===== config.mk =====
export PLATFORM = asap7
export DESIGN_NAME = clock_divider_multi
export DESIGN_NICKNAME = d
export VERILOG_FILES = /design/src/rtl/clock_divider_pkg.sv /design/src/rtl/clock_divider_chan.sv /design/src/rtl/clock_divider_multi.sv
export SDC_FILE = /design/constraint.sdc
export NUM_CORES = 1
export LEC_CHECK = 0
export BUFFER_PORTS_ARGS = -buffer_cell BUFx2_ASAP7_75t_R
export CAP_MARGIN = 20
export CORE_ASPECT_RATIO = 2
export CORE_MARGIN = 1
export CORE_UTILIZATION = 53
export CORNER = TC
export DETAILED_ROUTE_END_ITERATION = 8
export PLACE_DENSITY = 0.81
export SETUP_SLACK_MARGIN = 30.0
export SKIP_LAST_GASP = 1
export SYNTH_ARGS = -nofsm -noshare
export SYNTH_HDL_FRONTEND = slang
export SYNTH_SLANG_ARGS = --single-unit

===== constraint.sdc =====
# times in ps, capacitances in fF
create_clock -name clk -period 806 [get_ports clk]
set_input_delay 241.8 -clock clk [delete_from_list [all_inputs] [get_ports clk]]
set_output_delay 241.8 -clock clk [all_outputs]
set_load 2 [all_outputs]

===== src/rtl/clock_divider_pkg.sv =====
// Shared definitions for the multi-channel clock divider.
//   MIN_DIV      : smallest divisor a channel will run with
//   chan_state_e : per-channel run state
//   high_time()  : number of high cycles in a period of length d, ceil(d/2)
package clock_divider_pkg;

  localparam int unsigned MIN_DIV = 2;

  typedef enum logic {
    CH_IDLE = 1'b0,
    CH_RUN  = 1'b1
  } chan_state_e;

  function automatic int unsigned high_time(input int unsigned d);
    return (d + 1) >> 1;
  endfunction

endpackage


===== src/rtl/clock_divider_chan.sv =====
// One divider channel: period counter, active/pending divisor registers,
// run state and registered clk_out/tick outputs.
//   clk, rst   : system clock, asynchronous active-high reset
//   en         : run enable (level)
//   sync       : restart strobe, honoured only while en is high
//   load       : accept load_div as the pending divisor this cycle
//   load_div   : divisor to hold pending (already clamped by the caller)
//   clk_out    : divided square wave, high for ceil(D/2) cycles
//   tick       : one-cycle pulse at each clk_out rising edge
//   pending    : a loaded divisor is waiting for the next period boundary
module clock_divider_chan
  import clock_divider_pkg::*;
#(
  parameter int unsigned WIDTH       = 8,
  parameter int unsigned DEFAULT_DIV = 2
) (
  input  logic             clk,
  input  logic             rst,
  input  logic             en,
  input  logic             sync,
  input  logic             load,
  input  logic [WIDTH-1:0] load_div,
  output logic             clk_out,
  output logic             tick,
  output logic             pending
);

  chan_state_e      state_q, state_n;
  logic [WIDTH-1:0] cnt_q, cnt_n;
  logic [WIDTH-1:0] d_q, d_n;
  logic [WIDTH-1:0] p_q, p_n;
  logic             pend_q, pend_n;
  logic             clk_n, tick_n;
  logic [WIDTH-1:0] d_last;

  assign d_last  = d_q - WIDTH'(1);
  assign pending = pend_q;

  always_comb begin
    state_n = state_q;
    cnt_n   = cnt_q;
    d_n     = d_q;
    p_n     = p_q;
    pend_n  = pend_q;
    clk_n   = 1'b0;
    tick_n  = 1'b0;

    if (!en) begin
      state_n = CH_IDLE;
      cnt_n   = '0;
      if (pend_q) begin
        d_n    = p_q;
        pend_n = 1'b0;
      end
    end else if (sync || state_q == CH_IDLE) begin
      // Start and sync both begin a fresh period, so a waiting divisor
      // can take over here without cutting a period short.
      state_n = CH_RUN;
      cnt_n   = '0;
      clk_n   = 1'b1;
      tick_n  = 1'b1;
      if (pend_q) begin
        d_n    = p_q;
        pend_n = 1'b0;
      end
    end else if (cnt_q == d_last) begin
      cnt_n  = '0;
      clk_n  = 1'b1;
      tick_n = 1'b1;
      if (pend_q) begin
        d_n    = p_q;
        pend_n = 1'b0;
      end
    end else begin
      cnt_n = cnt_q + WIDTH'(1);
      clk_n = (cnt_n < WIDTH'(high_time(32'(d_q))));
    end

    // A load is only offered while nothing is pending, so it never
    // collides with the clear above; the wrap keeps using the old state.
    if (load) begin
      p_n    = load_div;
      pend_n = 1'b1;
    end
  end

  always_ff @(posedge clk or posedge rst) begin
    if (rst) begin
      state_q <= CH_IDLE;
      cnt_q   <= '0;
      d_q     <= WIDTH'(DEFAULT_DIV);
      p_q     <= WIDTH'(DEFAULT_DIV);
      pend_q  <= 1'b0;
      clk_out <= 1'b0;
      tick    <= 1'b0;
    end else begin
      state_q <= state_n;
      cnt_q   <= cnt_n;
      d_q     <= d_n;
      p_q     <= p_n;
      pend_q  <= pend_n;
      clk_out <= clk_n;
      tick    <= tick_n;
    end
  end

endmodule


===== src/rtl/clock_divider_multi.sv =====
// Multi-channel runtime-programmable clock divider.
//   clk, rst  : system clock, asynchronous active-high reset
//   en        : per-channel run enable
//   sync      : restart all enabled channels in phase
//   cfg_valid : config request valid
//   cfg_ready : request accepted when valid & ready at posedge
//   cfg_chan  : target channel (out-of-range requests are accepted and dropped)
//   cfg_div   : new divisor, values below MIN_DIV are stored as MIN_DIV
//   clk_out   : divided square wave per channel
//   tick      : one-cycle strobe at each clk_out rising edge
//   pending   : channel holds an accepted, not yet applied divisor
module clock_divider_multi
  import clock_divider_pkg::*;
#(
  parameter  int unsigned CHANNELS    = 4,
  parameter  int unsigned WIDTH       = 8,
  parameter  int unsigned DEFAULT_DIV = 2,
  localparam int unsigned CHW         = (CHANNELS > 1) ? $clog2(CHANNELS) : 1
) (
  input  logic                clk,
  input  logic                rst,
  input  logic [CHANNELS-1:0] en,
  input  logic                sync,
  input  logic                cfg_valid,
  output logic                cfg_ready,
  input  logic [CHW-1:0]      cfg_chan,
  input  logic [WIDTH-1:0]    cfg_div,
  output logic [CHANNELS-1:0] clk_out,
  output logic [CHANNELS-1:0] tick,
  output logic [CHANNELS-1:0] pending
);

  logic [WIDTH-1:0] div_clamped;

  assign div_clamped = (cfg_div < WIDTH'(MIN_DIV)) ? WIDTH'(MIN_DIV) : cfg_div;

  // Unmatched (out-of-range) channel numbers leave cfg_ready at 1.
  always_comb begin
    cfg_ready = 1'b1;
    for (int unsigned i = 0; i < CHANNELS; i++) begin
      if (cfg_chan == CHW'(i)) cfg_ready = !pending[i];
    end
  end

  for (genvar g = 0; g < CHANNELS; g++) begin : g_chan
    logic load;
    assign load = cfg_valid && cfg_ready && (cfg_chan == CHW'(g));

    clock_divider_chan #(
      .WIDTH       (WIDTH),
      .DEFAULT_DIV (DEFAULT_DIV)
    ) u_chan (
      .clk      (clk),
      .rst      (rst),
      .en       (en[g]),
      .sync     (sync),
      .load     (load),
      .load_div (div_clamped),
      .clk_out  (clk_out[g]),
      .tick     (tick[g]),
      .pending  (pending[g])
    );
  end

endmodule


==> results of run 1 <==
==> final cells by class <==
type | instances | area (um2) | share of cell area (%)
Tie cell | 112 | 4.90 | 4.27
Sequential cell | 112 | 42.5 | 37.0
Tap cell | 148 | 4.32 | 3.76
Multi-Input combinational cell | 522 | 56.1 | 49.0
Timing Repair Buffer | 31 | 2.33 | 2.03
Clock inverter | 6 | 0.554 | 0.483
Clock buffer | 9 | 0.919 | 0.801
Inverter | 69 | 3.05 | 2.66
==> Yosys cell counts, drive strengths merged (4+ instances only) <==
| cell | instances |
|---|---|
| AND2 | 39 |
| AND3 | 42 |
| AND4 | 8 |
| AO21 | 36 |
| AO221 | 7 |
| AO32 | 8 |
| AOI21 | 32 |
| AOI22 | 4 |
| BUF | 64 |
| DFFASRHQN | 112 |
| INV | 69 |
| NAND2 | 65 |
| NOR2 | 29 |
| NOR3 | 5 |
| OA21 | 66 |
| OA211 | 12 |
| OAI21 | 21 |
| OR2 | 21 |
| OR3 | 32 |
| OR4 | 10 |
| OR5 | 7 |
| XNOR2 | 39 |
| XOR2 | 16 |
==> final timing paths <==
path                                               from                   endpoint  slack (ps)  cells after the start
worst max-delay path                        cfg_chan[0]                  cfg_ready         196                      6
worst min-delay path            g_chan[2].u_chan.p_q[7]    g_chan[2].u_chan.d_q[7]          55                      1
worst max register to register  g_chan[1].u_chan.d_q[2]    g_chan[1].u_chan.d_q[6]         378                      8
worst min register to register  g_chan[2].u_chan.p_q[7]    g_chan[2].u_chan.d_q[7]          55                      1
max in group asynchronous                           rst    g_chan[3].u_chan.d_q[1]         452                      3
min in group asynchronous                           rst  g_chan[2].u_chan.cnt_q[1]         202                      2
==> sequential cells by signal, summed over array words and instances, names as in the netlist <==
signal and cells:
g_chan.u_chan.cnt_q 32, g_chan.u_chan.d_q 32, g_chan.u_chan.tick 4, g_chan.u_chan.p_q 32, g_chan.u_chan.clk_out 4, g_chan.u_chan.state_q 4
g_chan.u_chan.pending 4
==> cells by family after synthesis <==
family          Yosys count  share of synthesized area, %
flops                   112                          39.6
fa+ha+maj                 3                         0.367
buf+inv                 133                          7.93
compound gates          200                          20.9
xor+xnor                 55                          8.23
simple gates            264                          22.9
other cells               1                        0.0408
==> metal layers <==
metal	up-vias	GRT usage, %	share of wire [%]
M1	2650	-	-
M7	-	0	0
M4	26	1.61	8.0
M6	0	0	0
M3	308	16.5	53
M2	3819	17.4	37
M5	0	2.33	2.1
==> through the flow <==
step / instances / setup WS (ps) / hold WS [ps]
after floorplan: 879 / 125 / 58.2
after CTS: 1009 / 198 / 55.2
after global routing: 1009 / 194 / 55.3
final: 1009 / 196 / 55.0
after global placement: 994 / 202 / 60.0
after detailed placement: 994 / 198 / 60.5
==> worst max-delay path, cell delays in order <==
cell and delay [ps]:
BUFx2 22, INVx1 14, AND2x2 22, AO21x1 23, OA21x2 24, BUFx2 22
==> power by group <==
part           internal, uW  switching (uW)
sequential              161            41.7
clock                  24.5            55.6
combinational          94.1            75.0
total                   280             172
==> results.sh, run 1 <==
export IMPL_root_buffer="BUFx4"
export IMPL_first_global_vias=6195
export IMPL_clkLatencyLatePin_ps=69
export IMPL_report_final_slew_viol_count=0
export IMPL_cts_num_sinks=112
export IMPL_postPlaceCellArea_um2=113
export IMPL_setup_worst_path_class="in2out"
export IMPL_vias_per_cell=6.74
export IMPL_fin_tns_setup_ps=0
export IMPL_ys_flop_type="DFFASRHQNx1"
export IMPL_synthArstFlopShare_pct=100
export IMPL_syn_area_per_cell_um2=0.139
export IMPL_wl_m2_um=612
export IMPL_num_io_pins=31
export IMPL_final_cell_mix="DFFASRHQNx1, TIEHIx1, INVx1, OA21x2, NAND2x1"
export IMPL_finalHoldViolations=0
export IMPL_tightest_slew_ps=186
export IMPL_fmax_mhz=1640
export IMPL_syn_to_final_growth_pct=7.02
export IMPL_num_vias=6803
export IMPL_maxCapViolations=0
export IMPL_crit_path_max_fanout=6
export IMPL_ys_seq_area_share_pct=39.6
export IMPL_slew_limit_headroom_pct=41.8
export IMPL_timing_final_crit_share_pct=75.7
export IMPL_rsz0062_at_grt="no"
export IMPL_die_h_um=22.1
export IMPL_wire_per_inst_um=1.66
export IMPL_synth_area_leaders="DFFASRHQNx1, OA21x2, XNOR2x2"
export IMPL_globalplace_congestion=0.524
export IMPL_routed_wl_um=1670
export IMPL_required_ps=564
export IMPL_utilization_pct=57.4
export IMPL_cts_tree="built"
export IMPL_peakVddDrop_mv=1.28
export IMPL_yosysTopAreaCell="DFFASRHQNx1"
export IMPL_yosysTopAreaCellShare_pct=39.6
export IMPL_powerDensity_nw_per_um2=3940
export IMPL_ys_types=40
export IMPL_die_w_um=12.1
export IMPL_syn_inst=768
export IMPL_clkTransAtPathRegs_ps=32
export IMPL_post_route_drc_count=0
export IMPL_grt_ovfl_total=0
export IMPL_nFillCells=1031
export IMPL_diodes=0
export IMPL_fp_dieArea_um2=266
export IMPL_crit_path_start_kind="input pin"
export IMPL_cts_resized=0
export IMPL_hp_class="reg2reg"
export IMPL_cts_buffer_depth=2
export IMPL_floorplan_initialDensity_pct=53.7
export IMPL_grt_max_degree=58
export IMPL_grt_usage_pct=7.77
export IMPL_critPathCaptureType="output port"
export IMPL_dr_wl_m3_um=888
export IMPL_drtPass1Iterations=4
export IMPL_drive_gt1_share_pct=29.3
export IMPL_setup_viol=0
export IMPL_fin_area_um2=115
export IMPL_finalCriticalPeriod_ps=610
export IMPL_cts_hold_buf=0
export IMPL_yosys_warnings=1
export IMPL_rows=74
export IMPL_skew_ps=4.90
export IMPL_drtIter0Drc=109
export IMPL_postCtsSetupBuffers=0
export IMPL_finalPower_uw=452
export IMPL_wl_m4_um=134
export IMPL_worstPathArrival_ps=368
export IMPL_synth_seq_cells=112
export IMPL_status="completed"
export IMPL_dp_hpwl_um=1220
export IMPL_synth_area_um2=107
export IMPL_coreArea_um2=200
export IMPL_finalNetCount=875
export IMPL_cts_made_buffers=9
export IMPL_h_tree_depth=3
export IMPL_io_buffers=30
export IMPL_grt_pass1_wl_um=2790
export IMPL_power_leakage_uw=0.0794
export IMPL_ant_nets=0
Power figures use the tool's default switching activity.
==> run 2, diff against run 1 <==
- PLACE_DENSITY: 0.81 -> 0.84
- clock period: 806 -> 536 ps (I/O delays scaled with it)
==> results.sh, run 2 (synthesis gave the netlist of run 1 again) <==
export IMPL_fin_tns_setup_ps=0
export IMPL_ant_nets=0
export IMPL_num_vias=6765
export IMPL_coreArea_um2=200
export IMPL_num_io_pins=31
export IMPL_nFillCells=991
export IMPL_fmax_mhz=2230
export IMPL_grt_usage_pct=8.04
export IMPL_multi_input_area_um2=56.1
export IMPL_setup_worst_path_class="reg2out"
export IMPL_skew_ps=5.50
export IMPL_syn_to_final_growth_pct=7.61
export IMPL_wire_per_inst_um=1.69
export IMPL_status="completed"
export IMPL_cts_made_buffers=9
export IMPL_fin_cells=1013
export IMPL_cts_buffer_depth=2
export IMPL_final_cell_mix="DFFASRHQNx1, TIEHIx1, INVx1, OA21x2, NAND2x1"
export IMPL_diodes=0
export IMPL_drtIter0Drc=175
export IMPL_crit_family="flip-flops"
export IMPL_globalplace_congestion=0.524
export IMPL_r2r_slack_ps=125
export IMPL_report_final_slew_viol_count=0
export IMPL_crit_path_start_kind="flop"
export IMPL_finalHoldViolations=0
export IMPL_finalCriticalPeriod_ps=448
export IMPL_cts_tree="built"
export IMPL_post_route_drc_count=0
export IMPL_h_tree_depth=3
export IMPL_drive_gt1_share_pct=29.6
export IMPL_finalNetCount=878
export IMPL_io_buffers=30
export IMPL_hp_class="reg2reg"
export IMPL_path_cells="INVx1 -> OA211x2 -> INVx1 -> OA21x2 -> BUFx2"
export IMPL_power_leakage_uw=0.0803
export IMPL_rows=74
export IMPL_peakVddDrop_mv=1.93
export IMPL_rsz0062_at_grt="no"
export IMPL_crit_slowest_cell="DFFASRHQNx1"
export IMPL_critPathCaptureType="output port"
export IMPL_slew_limit_headroom_pct=37.0
export IMPL_cts_hold_buf=0
export IMPL_clkLatencyLatePin_ps=71
export IMPL_fp_dieArea_um2=266
export IMPL_grt_ovfl_total=0
export IMPL_crit_path_max_fanout=10
export IMPL_setup_viol=0
export IMPL_tightest_slew_ps=202
export IMPL_required_ps=375
export IMPL_die_w_um=12.1
export IMPL_timing_final_crit_share_pct=83.6
export IMPL_postCtsSetupBuffers=0
export IMPL_numPlacedInstances=997
export IMPL_vias_per_cell=6.68
export IMPL_cts_num_sinks=112
export IMPL_utilization_pct=57.8
export IMPL_root_buffer="BUFx4"
export IMPL_crit_buf_inv=3
export IMPL_grt_max_degree=52
export IMPL_cpPeakStageDelay_ps=93
export IMPL_setup_slack_ps=87.9
export IMPL_seq_area_um2=42.5
export IMPL_floorplan_initialDensity_pct=53.7
export IMPL_crit_top_cell="INVx1"
export IMPL_drtPass1Iterations=4
export IMPL_finalPower_uw=698
export IMPL_first_global_vias=6342
export IMPL_worstPathArrival_ps=287
export IMPL_clkTransAtPathRegs_ps=32
export IMPL_dp_hpwl_um=1280
export IMPL_die_h_um=22.1
export IMPL_maxCapViolations=0
export IMPL_routed_wl_um=1710
export IMPL_cts_resized=0
export IMPL_grt_pass1_wl_um=2860
export IMPL_dp_slack_ps=91.2
export IMPL_powerDensity_nw_per_um2=6060
export IMPL_top_regs="g_chan.u_chan.cnt_q (32), g_chan.u_chan.d_q (32), g_chan.u_chan.p_q (32)"
## run 2: cell types whose count changed in the layout (fill, tap and decap cells not counted), sizes merged
cell / change
BUF: +7
INV: -3
## run 2: final timing paths
kind / from / end / cells past startpoint
min: g_chan[2].u_chan.p_q[7] / g_chan[2].u_chan.d_q[7] / 1
min in group asynchronous: rst / g_chan[2].u_chan.pending / 2
max in group asynchronous: rst / g_chan[1].u_chan.d_q[1] / 3
min reg2reg: g_chan[2].u_chan.p_q[7] / g_chan[2].u_chan.d_q[7] / 1
max reg2reg: g_chan[3].u_chan.d_q[0] / g_chan[3].u_chan.d_q[2] / 8
max: g_chan[2].u_chan.pending / cfg_ready / 5
## run 2: where the power goes
part / leakage (uW) / total, uW / internal [uW] / switching (uW)
sequential: 0.0197 / 305 / 242 / 62.6
clock: 0.00230 / 138 / 57.0 / 81.1
combinational: 0.0583 / 255 / 142 / 113
## run 2: routing by layer
metal | part of all wire [%] | wire length (um) | track usage [%] | vias up
M7 | 0 | 0 | 0 | -
M6 | 0 | 0 | 0 | 0
M5 | 1.9 | 33 | 1.97 | 0
M4 | 7.4 | 126 | 2.05 | 27
M3 | 54 | 927 | 17.3 | 295
M2 | 36 | 622 | 17.7 | 3786
M1 | - | - | - | 2657
## run 2: cell type report
class                   count  share of cell area (%)
clock buffers              13                    1.37
multi-input cells         522                    48.7
tie cells                 112                    4.25
repair buffers             34                    2.25
well taps                 148                    3.74
clock inverters             3                   0.228
flip-flops and latches    112                    36.8
inverters                  69                    2.64
## run 2: metrics by stage
| stage | area [um2] | hold slack [ps] |
|---|---|---|
| CTS | 115 | 55.7 |
| floorplan | 112 | 58.2 |
| detailed placement | 113 | 59.9 |
| finish | 115 | 54.2 |
| global route | 115 | 55.5 |
| global placement | 113 | 60.2 |
## run 2: worst register-to-register path: stages, from the launching register on
cell	delay, ps
DFFASRHQNx1	99
AND4x1	54
XNOR2x2	29
AO21x1	19
AND4x1	28
AO21x1	29
OR2x2	56
NAND2x1	55
AOI21x1	23
==> run 3, diff against run 2 <==
- PLACE_DENSITY: 0.84 -> 0.81
- clock period: 536 -> 430 ps (I/O delays scaled with it)
==> results.sh, run 3 (synthesis gave the netlist of run 1 again) <==
export IMPL_die_h_um=22.1
export IMPL_finalNetCount=898
export IMPL_clkLatencyLatePin_ps=73
export IMPL_drtIter0Drc=162
export IMPL_dp_hpwl_um=1310
export IMPL_setup_viol=0
export IMPL_drive_gt1_share_pct=31.3
export IMPL_num_io_pins=31
export IMPL_finalHoldViolations=0
export IMPL_cts_made_buffers=9
export IMPL_coreArea_um2=200
export IMPL_slew_limit_headroom_pct=52.2
export IMPL_numPlacedInstances=1014
export IMPL_top_usage_layer="M2"
export IMPL_vias_per_cell=6.74
export IMPL_cpPeakStageDelay_ps=61
export IMPL_path_cells="BUFx3 -> INVx2 -> OA211x2 -> INVx1 -> OA21x2 -> BUFx2"
export IMPL_r2r_slack_ps=44
export IMPL_powerDensity_nw_per_um2=7540
export IMPL_finalCriticalPeriod_ps=389
export IMPL_cp_endpoint="cfg_ready"
export IMPL_fin_tns_setup_ps=0
export IMPL_crit_path_max_fanout=10
export IMPL_routed_wl_um=1720
export IMPL_h_tree_depth=3
export IMPL_wire_per_inst_um=1.67
export IMPL_globalplace_congestion=0.548
export IMPL_post_route_drc_count=0
export IMPL_worstPathArrival_ps=260
export IMPL_globalRoutem4Util_pct=1.23
export IMPL_r2r_end="g_chan[1].u_chan.clk_out"
export IMPL_ant_nets=0
export IMPL_m3_usage_pct=17.2
export IMPL_grt_ovfl_total=0
export IMPL_clkTransAtPathRegs_ps=34
export IMPL_status="completed"
export IMPL_critPathCaptureType="output port"
export IMPL_setup_worst_path_class="reg2out"
export IMPL_peakVddDrop_mv=2.50
export IMPL_rsz0062_at_grt="no"
export IMPL_cts_num_sinks=112
export IMPL_report_final_slew_viol_count=0
export IMPL_skew_ps=6.31
export IMPL_num_vias=6964
export IMPL_drtPass1Iterations=4
export IMPL_root_buffer="BUFx4"
export IMPL_cts_buffer_depth=2
export IMPL_tightest_slew_ps=153
export IMPL_timing_rr_start="g_chan[1].u_chan.d_q[2]"
export IMPL_crit_path_start_kind="flop"
export IMPL_cts_tree="built"
export IMPL_diodes=0
export IMPL_r2r_cells=9
export IMPL_fmax_mhz=2570
export IMPL_floorplan_initialDensity_pct=53.7
export IMPL_final_cell_mix="DFFASRHQNx1, TIEHIx1, INVx1, OA21x2, NAND2x1"
export IMPL_grt_max_degree=32
export IMPL_grt_usage_pct=8.17
export IMPL_die_w_um=12.1
export IMPL_fp_dieArea_um2=266
export IMPL_grt_pass1_wl_um=2920
export IMPL_timing_final_crit_share_pct=90.4
export IMPL_fin_cells=1033
export IMPL_syn_to_final_growth_pct=9.81
export IMPL_hold_path_startpoint="g_chan[2].u_chan.p_q[6]"
export IMPL_maxCapViolations=0
export IMPL_rows=74
export IMPL_top_regs="g_chan.u_chan.cnt_q (32), g_chan.u_chan.d_q (32), g_chan.u_chan.p_q (32)"
export IMPL_hp_class="reg2reg"
export IMPL_crit_start="g_chan[2].u_chan.pending"
export IMPL_required_ps=301
export IMPL_power_leakage_uw=0.0831
export IMPL_io_buffers=30
export IMPL_crit_slowest_cell="DFFASRHQNx1"
export IMPL_first_global_vias=6420
export IMPL_gr_usage_m2_pct=18.8
[run 3: cell count changes in the layout (fill, tap and decap cells not counted), sizes merged]
| cell | before | now |
|---|---|---|
| CKINVDC | 0 | 3 |
| BUF | 47 | 64 |
[run 3: worst max-delay path: cells and delay by family, from the launching register on]
kind / cells / cell delay (ps)
buffers and inverters: 4 / 73
AOI/OAI and AO/OA: 2 / 53
DFF: 1 / 61
[run 3: metrics by stage]
step	cell area, um2	utilization [%]	setup slack, ps	hold WS (ps)	power [uW]
6_report	118	58.9	41.3	54.4	887
5_1_grt	118	58.9	30.3	52.4	918
4_1_cts	117	58.8	32.0	55.2	884
3_5_place_dp	115	57.6	46.8	59.9	718
3_3_place_gp	115	57.6	50.7	59.8	711
2_1_floorplan	112	-	67.3	58.2	692
[run 3: how the worst min path moves through the flow]
stage | slack (ps) | end | cells past startpoint
global placement | 60 | g_chan[2].u_chan.d_q[7] | 1
detailed placement | 60 | g_chan[2].u_chan.d_q[5] | 1
floorplan | 58 | g_chan[2].u_chan.d_q[2] | 1
finish | 54 | g_chan[2].u_chan.d_q[6] | 1
global route | 52 | g_chan[3].u_chan.state_q | 1
CTS | 55 | g_chan[2].u_chan.d_q[4] | 1
[run 3: layer usage]
| layer | wire [um] | share of wire, % | up-vias |
|---|---|---|---|
| M1 | - | - | 2697 |
| M4 | 120 | 7.0 | 27 |
| M6 | 0 | 0 | 0 |
| M3 | 921 | 53 | 329 |
| M5 | 37 | 2.1 | 0 |
| M7 | 0 | 0 | - |
| M2 | 644 | 37 | 3911 |
[run 3: final cells by class]
| type | instances | area (um2) |
|---|---|---|
| fillers | 991 | 82.0 |
| tie cells | 112 | 4.90 |
| multi-input cells | 522 | 56.1 |
| well taps | 148 | 4.32 |
| inverters | 69 | 3.06 |
| flip-flops and latches | 112 | 42.5 |
| clock buffers | 10 | 1.12 |
| repair buffers | 54 | 4.34 |
| clock inverters | 6 | 1.31 |
[run 3: timing repair]
item | 4_1_cts | 5_1_grt
setup buffers | 0 | 3
gates resized for setup | 0 | 1
hold buffers | 0 | 0
endpoints found under the setup margin | 0 | 5
[run 3: report_power, final]
part | total [uW] | switching [uW] | internal, uW
Sequential | 362 | 60.2 | 302
Combinational | 353 | 164 | 189
Clock | 172 | 114 | 58.2
Total | 887 | 338 | 549
